File: src/rtl/cmp_serial.sv
// cmp_serial: multi-cycle MSB-first chunked magnitude comparator.
// Operands are latched on an input valid/ready handshake, compared one
// CHUNK-bit slice per cycle starting at the MSB slice, and the one-hot
// eq/gt/lt result is presented on an output valid/ready handshake.
// The compare stops at the first slice that differs.
module cmp_serial #(
    parameter int W         = 32,
    parameter int CHUNK     = 8,
    parameter int IS_SIGNED = 1
) (
    input  logic         clk,
    input  logic         rst,
    input  logic         i_vld,
    input  logic [W-1:0] i_a,
    input  logic [W-1:0] i_b,
    output logic         o_rdy,
    output logic         o_vld,
    input  logic         i_rdy,
    output logic         o_eq,
    output logic         o_gt,
    output logic         o_lt
);

    localparam int N  = W / CHUNK;
    localparam int IW = (N > 1) ? $clog2(N) : 1;
    localparam logic [IW-1:0] LAST_IDX = IW'(N - 1);
    // Flipping the sign bit of both operands maps two's-complement order
    // onto unsigned order, so the slice compare is always unsigned.
    localparam logic [W-1:0] BIAS = (IS_SIGNED != 0) ? {1'b1, {(W-1){1'b0}}} : '0;

    generate
        if ((CHUNK < 1) || (CHUNK > W) || ((W % CHUNK) != 0)) begin : g_bad_param
            $error("cmp_serial: W must be a non-zero multiple of CHUNK and CHUNK <= W");
        end
    endgenerate

    typedef enum logic [1:0] {
        IDLE = 2'd0,
        BUSY = 2'd1,
        DONE = 2'd2
    } state_t;

    state_t         state_reg, state_next;
    logic [W-1:0]   a_reg, a_next;
    logic [W-1:0]   b_reg, b_next;
    logic [IW-1:0]  idx_reg, idx_next;
    logic           eq_reg, eq_next;
    logic           gt_reg, gt_next;
    logic           lt_reg, lt_next;

    // Slice 0 is the most significant CHUNK bits.
    logic [CHUNK-1:0] a_slice [N];
    logic [CHUNK-1:0] b_slice [N];

    genvar gi;
    generate
        for (gi = 0; gi < N; gi++) begin : g_slice
            assign a_slice[gi] = a_reg[W-1-gi*CHUNK -: CHUNK];
            assign b_slice[gi] = b_reg[W-1-gi*CHUNK -: CHUNK];
        end
    endgenerate

    logic [CHUNK-1:0] cur_a;
    logic [CHUNK-1:0] cur_b;
    assign cur_a = a_slice[idx_reg];
    assign cur_b = b_slice[idx_reg];

    // State, operand copies, slice index and result flags.
    always_ff @(posedge clk or posedge rst) begin
        if (rst) begin
            state_reg <= IDLE;
            a_reg     <= '0;
            b_reg     <= '0;
            idx_reg   <= '0;
            eq_reg    <= 1'b0;
            gt_reg    <= 1'b0;
            lt_reg    <= 1'b0;
        end else begin
            state_reg <= state_next;
            a_reg     <= a_next;
            b_reg     <= b_next;
            idx_reg   <= idx_next;
            eq_reg    <= eq_next;
            gt_reg    <= gt_next;
            lt_reg    <= lt_next;
        end
    end

    // Next-state and datapath update; flags change only when entering DONE.
    always_comb begin
        state_next = state_reg;
        a_next     = a_reg;
        b_next     = b_reg;
        idx_next   = idx_reg;
        eq_next    = eq_reg;
        gt_next    = gt_reg;
        lt_next    = lt_reg;
        case (state_reg)
            IDLE: begin
                if (i_vld) begin
                    a_next     = i_a ^ BIAS;
                    b_next     = i_b ^ BIAS;
                    idx_next   = '0;
                    state_next = BUSY;
                end
            end
            BUSY: begin
                if (cur_a != cur_b) begin
                    gt_next    = (cur_a > cur_b);
                    lt_next    = ~(cur_a > cur_b);
                    eq_next    = 1'b0;
                    state_next = DONE;
                end else if (idx_reg == LAST_IDX) begin
                    eq_next    = 1'b1;
                    gt_next    = 1'b0;
                    lt_next    = 1'b0;
                    state_next = DONE;
                end else begin
                    idx_next = idx_reg + 1'b1;
                end
            end
            DONE: begin
                if (i_rdy) begin
                    state_next = IDLE;
                end
            end
            default: begin
                state_next = IDLE;
            end
        endcase
    end

    assign o_rdy = (state_reg == IDLE);
    assign o_vld = (state_reg == DONE);
    assign o_eq  = eq_reg;
    assign o_gt  = gt_reg;
    assign o_lt  = lt_reg;

endmodule

File: config.mk
export PLATFORM = ihp-sg13g2
export DESIGN_NAME = cmp_serial
export DESIGN_NICKNAME = d
export VERILOG_FILES = /design/src/rtl/cmp_serial.sv
export SDC_FILE = /design/constraint.sdc
export NUM_CORES = 1
export LEC_CHECK = 0
export BUFFER_PORTS_ARGS = -buffer_cell sg13g2_buf_2
export CAP_MARGIN = 20
export CORE_MARGIN = 20
export CORE_UTILIZATION = 55
export DETAILED_ROUTE_END_ITERATION = 10
export PLACE_DENSITY_LB_ADDON = 0.15
export SLEW_MARGIN = 10
export SYNTH_ARGS = -nofsm -noshare
export SYNTH_HDL_FRONTEND = slang
export SYNTH_SLANG_ARGS = --single-unit
File: constraint.sdc
create_clock -name clk -period 1.85 [get_ports clk]
set_input_delay 0.2775 -clock clk [delete_from_list [all_inputs] [get_ports clk]]
set_output_delay 0.2775 -clock clk [all_outputs]
set_load 0.01 [all_outputs]
# Word level (Yosys, flattened, before mapping)
# Index checks and enable logic that the tools add are counted.
[classes] n_bitwise=4 muxes=20 n_div=0 n_eq_ne=9 n_addsub=1 order_cmp=2 reduce_logical=7 shifts=0 mul=0
[op_table] operator="8-bit binary-select mux with 2-bit select" n=2
[op_table] operator="8-bit two-way mux" n=4
[op_table] operator="2-bit two-way mux" n=7
[op_table] operator="8-bit greater-than comparator" n=1
[op_table] operator="8-bit inequality test" n=1
[op_table] operator="2-bit inequality test, second input constant" n=3
[op_table] operator="2-bit one-hot mux with 3 select lines" n=1
[op_table] operator="1-bit two-way mux" n=5
[op_table] operator="2-bit == test, second input constant" n=2
[op_table] operator="2-bit one-hot mux with 2 select lines" n=1
[op_table] operator="2-bit AND reduction" n=2
[op_table] operator="4-bit AND reduction" n=1
[op_table] operator="2-bit nonzero test" n=2
[op_table] operator="3-bit >= comparator, second input constant" n=1
[op_table] operator="3-bit inequality test, second input constant" n=1
[op_table] operator="1-bit NOT" n=3
[op_table] operator="2-bit NOT with 3-bit output" n=1
[op_table] operator="3-bit AND reduction" n=1
[op_table] operator="2-bit by 1-bit adder with 2-bit output, second input constant" n=1
[op_table] operator="2-bit by 1-bit == test with 1-bit output, second input constant" n=1
[op_table] operator="2-bit zero test" n=1
[op_table] operator="2-bit by 1-bit inequality test with 1-bit output, second input constant" n=1
[totals] elab_cells=50 romBits=0 regBits=71 mem_count=0 output_inout_bits=5 latchBits=0 inputBits=68 mem_bits_rw=0

# Logic depth before layout (Yosys ltp)
# Gate-level depths: netlist of the first run.
[depth] word_depth=7 ltp_mapped=8 ltp_nobuf=6

# Worst setup path before layout of the first run
# Ideal clock, no wire load.
[synth_path] path_type="reg2reg" from="register idx_reg[0]" to="register lt_reg (netlist: o_lt)" arrival_time_ns=1.290 n_path_buf=1 path_stages_with_launch=8 setup_time_ns=0.122 required_time_ns=1.728 path_slack_ns=0.438 synth_period_minus_slack_ns=1.412 path_cell_list="dfrbpq_1 -> buf_16 -> mux4_1 -> xnor2_1 -> nand4_1 -> nor4_2 -> nand2b_1 -> mux2_1"
[synth_between] elab_chain_cells=7 elab_cells_between_ends=14 cone_classes="order compare (1); eq/ne (2); mux (7); bitwise (2); reduce/logical (2)"
[synth_rtl] element="from (decl)" line="46" text="logic [IW-1:0] idx_reg, idx_next;"
[synth_rtl] element="from (signal assigned)" line="82" text="idx_reg <= idx_next;"
[synth_rtl] element="2-bit NOT with 3-bit output (not written as such)" line="65, 66"
[synth_rtl] element="8-bit binary-select mux with 2-bit select, on equally long branches" line="65, 66"
[synth_rtl] element="8-bit two-way mux, on equally long branches (2 in series)" line="65, 66"
[synth_rtl] element="8-bit greater-than comparator or 8-bit inequality test (tied branches)" line="110, 108"
[synth_rtl] element="1-bit NOT or 2-bit nonzero test (tied branches)"
[synth_rtl] element="1-bit two-way mux or 2-bit AND reduction (tied branches)"
[synth_rtl] element="to (signal assigned)" line="85" text="lt_reg <= lt_next;"
[synth_rtl] element="to (decl)" line="49" text="logic lt_reg, lt_next;"
# Parallel ways exist; a longest one is shown, timed or not. The select of a mux whose other input is x is not followed.
# A chain may end at the register's enable or synchronous reset.

# Worst setup path in the final report of the first run
# Same ends and word-level chain as after synthesis.

==> qor.csv, run 1 <==
stage;metric;value;unit
power;peakVddDrop;0.00625;V
timing;slew_viol_final;0;
synth;synthMuxAreaShare;29.2;%
timing;final-hold-violation-count;0;
synth;ys_seq_area_share;58.0;%
timing;finalWorstSetupSlack;0.141;ns
route;ant_nets;0;
power;p_switching;1.20;mW
worst_setup_path;crit_path_max_fanout;6;
power;p_comb_share;23.6;%
global_routing;grt_max_degree;17;
cts;cts_setup_buffers;0;
cts;clock_path_buffers;2;
floorplanning;dieArea;20900;sq um
worst_setup_path;cp.arrival;1.92;ns
synth;synth_xor_area_share;1.45;%
cells_and_area;num_antenna_cells;0;
placed_design;hpwl;8040;um
route;wl_metal2;5550;um
synth;yosys_warnings;1;
floorplanning;pin_count;73;
floorplanning;start_util;58.6;%
cells_and_area;multi_input_area;2310;sq um
synth;synth_flop_cell;dfrbpq_1;
synth;synth_compound_area_share;3.05;%
synth;syn_avg_cell_area;27.0;sq um
global_routing;antenna_found_initial;0;
route;metal3_wirelength;4410;um
power;power_density;810;nW/um^2
placed_design;placed_cells;312;
synth;synth_top_area_share;58.0;%
route;viasPerCell;6.06;
cts;clkLatencyLatePin;0.33;ns
power;power.share.sequential;57.8;%
cells_and_area;layoutNonFillerInstCount;338;
global_routing;grt.overflow.total;0;
floorplanning;die_width;144;um
power;power;5.80;mW
synth;synthSimpleGateAreaFrac;4.78;%
timing;period_share;92.4;%
cells_and_area;postLayoutCoreUtil;69.9;%
cells_and_area;fillers;442;
worst_setup_path;cp_cell_sequence;buf_2 -> mux4_1 -> xnor2_1 -> nand4_1 -> nor4_2 -> nand2b_1 -> mux2_1;
timing;finalSetupViolCount;0;
cells_and_area;regArea;3480;sq um
floorplanning;fp-row-count;26;
worst_setup_path;worstSetupPathType;flip-flop to flip-flop;
synth;yosysTopAreaCell;dfrbpq_1;
cells_and_area;nets;399;
power;p_int;4.60;mW
worst_setup_path;slowest_delay;0.29;ns
cts;cts_buffers;17;
worst_setup_path;worst_setup_path_start_kind;flip-flop;
worst_setup_path;cp_slowest_cell;mux4_1;
global_routing;track_usage;6.89;%
outcome;status;complete, but fails checks;
global_routing;grt_pass1_vias;2316;
job;max-cap-violations;0;
min_path;hold_start;i_b[31];
worst_setup_path;crit_buf_inv;1;
timing;max-slew-margin-rel;89.2;%
timing;rsz0062_at_grt;false;
power;leakagePower;248;nW
global_routing;grt_pass1_wl;15700;um
cts;cts_root_buf;buf_4;
placed_design;io_buffers;72;
worst_setup_path;r2r-start;idx_reg[0];
cts;clock-sinks;71;
timing;period_needed;1.71;ns
placed_design;place_ws;0.176;ns
worst_setup_path;path_delay_family;simple AND/OR/NAND/NOR gates;
cells_and_area;final_cell_mix;buf_2 (75), dfrbpq_1 (71), mux2_1 (63);
synth;synthTopCellsByArea;dfrbpq_1 (58%), mux2_1 (19%), mux4_1 (10%);
route;drtIter0Drc;62;
cts;cts_tree;built;
floorplanning;die_height;144;um
synth;synth_comb_area_leader;multiplexers;
route;wl_per_cell;29.6;um
synth;syn_nets;290;
worst_setup_path;crit_path_start;idx_reg[0];
timing;tightestPinTransition;0.272;ns
timing;skew;0.00358;ns
min_path;min-delay-path-class;input port to flip-flop;
cells_and_area;drive_gt1_share;28.7;%
synth;synthCells;222;
route;drt_pre_antenna_iters;4;
floorplanning;tapCellCount;0;
power;switching_share;20.8;%
cts;clkTransAtPathRegs;0.03;ns
power;power_frac_clock;18.5;%
route;route.detailed.drc;0;
placed_design;globalplace.congestion;0.523;
outcome;violations;fanout limit;
route;totalWireLength;10000;um
route;wl_metal4;57;um
cells_and_area;syn2layout_area_growth;19.3;%
synth;synth_seq_cells;71;
route;vias;2048;
synth;synth_cell_types;23;
cts;htree_num_levels;4;
cts;ctsResizeCount;0;
timing;max_freq;0.585;GHz
synth;synth_area;6000;sq um
worst_setup_path;cp.required;2.06;ns
cells_and_area;final_common_cell;buf_2;
worst_setup_path;cp-end-kind;flip-flop;
cts;cts_hold_buf;0;
floorplanning;core_area;10200;sq um
timing;setup_tns;0;ns
timing;drv_fanout;1;
## worst reg2reg max path: cells and delay by family (launching register included)
| kind | cells | stage delay (ns) |
|---|---|---|
| flops | 1 | 0.27 |
| xor+xnor | 1 | 0.09 |
| simple gates | 3 | 0.58 |
| buf+inv | 1 | 0.20 |
| mux | 2 | 0.45 |
## routing by layer
layer | vias up | GRT usage [%] | part of all wire (%)
Metal2 | 922 | 17.2 | 55
Metal5 | - | 0 | 0
Metal3 | 14 | 11.1 | 44
Metal4 | 0 | 0 | 0.57
Metal1 | 1112 | - | -
## power by group through the flow
stage	clock (mW)	sequential (mW)	combinational, mW
2_1_floorplan	0	3.27	1.12
3_3_place_gp	0	3.39	1.34
3_5_place_dp	0	3.39	1.37
4_1_cts	1.10	3.37	1.38
5_1_grt	1.15	3.42	1.49
6_report	1.08	3.35	1.37
## cell families after synthesis
| family | after synthesis |
|---|---|
| DFF | 71 |
| buffers and inverters | 18 |
| and+or+nand+nor | 30 |
| xor gates and xnor gates | 6 |
| AOI/OAI and AO/OA | 18 |
| muxes | 79 |
## cell usage after synthesis, types with 3 or more instances
master     n
dfrbpq_1  71
mux2_1    63
mux4_1    16
o21ai_1   11
nand2b_1  10
buf_1      7
inv_1      7
nand2_1    6
xnor2_1    6
nor2_1     4
nor2b_1    3
## worst paths after layout
check | slack (ns) | depth (start not counted) | end
max | 0.14 | 7 | o_lt
min | 0.09 | 2 | b_reg[31]
max reg2reg | 0.14 | 7 | o_lt
min reg2reg | 0.29 | 2 | o_gt
max in group asynchronous | 1.05 | 4 | b_reg[5]
min in group asynchronous | 0.24 | 2 | b_reg[16]
## layout make-up
type                       instances  area share, %
timing repair buffer             101           12.5
inverter                           7          0.532
clock buffer                      17           5.47
clock inverter                     9          0.684
multi-input combinational        133           32.3
sequential                        71           48.6
## per-stage QoR
step | instance area (sq um) | hold slack [ns]
after floorplan | 6000 | 0.262
after detailed placement | 6720 | 0.281
final | 7160 | 0.0910
after global routing | 7160 | 0.0628
after CTS | 7160 | 0.0767
after global placement | 6720 | 0.288
Power figures use the tool's default switching activity.
==> run 2: changes to the inputs <==
CELL_PAD_IN_SITES_DETAIL_PLACEMENT = 2   (was default)
CELL_PAD_IN_SITES_GLOBAL_PLACEMENT = 2   (was default)
CORE_UTILIZATION = 40   (was 55)
HOLD_SLACK_MARGIN = 0.08   (was default)
==> qor.csv, run 2 (synthesized netlist as in run 1, its figures left out) <==
stage;metric;value;unit
worst_setup_path;cp-end-kind;flip-flop;
cells_and_area;drive_gt1_share;28.2;%
placed_design;place_ws;0.127;ns
floorplanning;tapCellCount;0;
global_routing;grt_pass1_wl;18000;um
worst_setup_path;slowest_delay;0.27;ns
worst_setup_path;worstSetupPathType;flip-flop to flip-flop;
cts;htree_num_levels;4;
cts;clkLatencyLatePin;0.33;ns
global_routing;grt.overflow.total;0;
timing;skew;0.00386;ns
floorplanning;fp-row-count;31;
worst_setup_path;cp_cell_sequence;buf_8 -> mux4_1 -> xnor2_1 -> nand4_1 -> nor4_2 -> nand2b_1 -> mux2_1;
route;wl_metal4;21;um
worst_setup_path;cp.required;2.06;ns
min_path;hold_start;i_b[31];
timing;hold_slack;0.103;ns
timing;max-slew-margin-rel;88.1;%
cts;clock_path_buffers;2;
outcome;status;complete, but fails checks;
timing;period_share;90.9;%
worst_setup_path;crit_path_max_fanout;7;
route;vias;2076;
placed_design;placed_cells;312;
timing;max_freq;0.595;GHz
floorplanning;start_util;42.0;%
cells_and_area;num_antenna_cells;0;
timing;finalWorstSetupSlack;0.169;ns
floorplanning;die_height;162;um
cells_and_area;final_cell_mix;buf_2 (73), dfrbpq_1 (71), mux2_1 (63);
worst_setup_path;worst_setup_path_start_kind;flip-flop;
power;power_density;813;nW/um^2
worst_setup_path;cp_slowest_cell;dfrbpq_1;
timing;period_needed;1.68;ns
floorplanning;dieArea;26400;sq um
cts;clkTransAtPathRegs;0.03;ns
outcome;violations;fanout limit;
cts;clock-sinks;71;
route;wl_metal2;6080;um
floorplanning;pin_count;73;
power;peakVddDrop;0.00665;V
timing;setup_tns;0;ns
route;wl_per_cell;33.8;um
timing;tightestPinTransition;0.299;ns
cells_and_area;layoutNonFillerInstCount;341;
timing;rsz0062_at_grt;false;
floorplanning;core_area;14300;sq um
power;leakagePower;487;nW
route;route.detailed.drc;0;
timing;finalSetupViolCount;0;
cts;ctsResizeCount;0;
global_routing;grt_pass1_vias;2513;
placed_design;place_area;6720;sq um
floorplanning;die_width;162;um
route;drtIter0Drc;42;
route;ant_nets;0;
route;viasPerCell;6.09;
cells_and_area;final_common_cell;buf_2;
worst_setup_path;cp.arrival;1.89;ns
min_path;min-delay-path-class;input port to flip-flop;
job;max-cap-violations;0;
route;metal3_wirelength;5430;um
timing;slew_viol_final;0;
global_routing;grt_max_degree;17;
cells_and_area;nets;402;
route;drt_pre_antenna_iters;4;
cts;cts_tree;built;
cts;cts_root_buf;buf_4;
placed_design;globalplace.congestion;0.545;
placed_design;hpwl;9200;um
placed_design;io_buffers;72;
timing;drv_fanout;1;
worst_setup_path;crit_path_start;idx_reg[0];
cells_and_area;final_area;7200;sq um
cts;cts_buffers;17;
worst_setup_path;r2r-start;idx_reg[0];
timing;final-hold-violation-count;0;
global_routing;antenna_found_initial;0;
cells_and_area;syn2layout_area_growth;20.0;%
global_routing;track_usage;6.19;%
route;totalWireLength;11500;um
[run 2: cell count changes in the layout (fill, tap and decap cells not counted), sizes merged]
cell	before	now
dlygate4sd3	0	2
buf	118	119
[run 2: path summary, 6_finish.rpt]
check / to / slack (ns) / depth (start not counted)
worst max-delay path: o_lt / 0.17 / 7
worst min-delay path: b_reg[31] / 0.10 / 2
worst max register to register: o_lt / 0.17 / 7
worst min register to register: a_reg[31] / 0.29 / 2
max in group asynchronous: a_reg[11] / 1.07 / 4
min in group asynchronous: b_reg[21] / 0.41 / 3
[run 2: layout make-up]
type / instances / area, sq um
clock inverter: 9 / 49.0
fill: 837 / 7080
sequential: 71 / 3480
inverter: 7 / 38.1
timing repair buffer: 104 / 936
clock buffer: 17 / 392
multi-input combinational: 133 / 2310
[run 2: critical path: cells and delay by family, from the launching register on]
| kind | cells | cell delay, ns |
|---|---|---|
| and+or+nand+nor | 3 | 0.61 |
| xor gates and xnor gates | 1 | 0.09 |
| DFF | 1 | 0.27 |
| muxes | 2 | 0.43 |
| buffers and inverters | 1 | 0.15 |
[run 2: through the flow]
stage | total power [mW] | utilization [%]
finish | 5.85 | 50.4
global route | 6.13 | 50.4
CTS | 5.90 | 50.3
detailed placement | 4.78 | 47.0
global placement | 4.76 | 47.0
floorplan | 4.39 | -
[run 2: metal layers]
layer   track usage (%)  part of all wire (%)
Metal3             10.7                    47
Metal4                0                  0.18
Metal5                0                     0
Metal2             14.5                    53
[run 2: power breakdown]
part | total (mW) | internal [mW] | switching, mW
Combinational | 1.40 | 0.863 | 0.539
Sequential | 3.36 | 3.08 | 0.278
Clock | 1.10 | 0.665 | 0.430
[run 2: timing repair]
| item | CTS | global route |
|---|---|---|
| hold endpoints to repair | 2 | 0 |
| hold buffers | 2 | 0 |
| setup buffers | 0 | 1 |
| setup endpoints to repair | 0 | 3 |
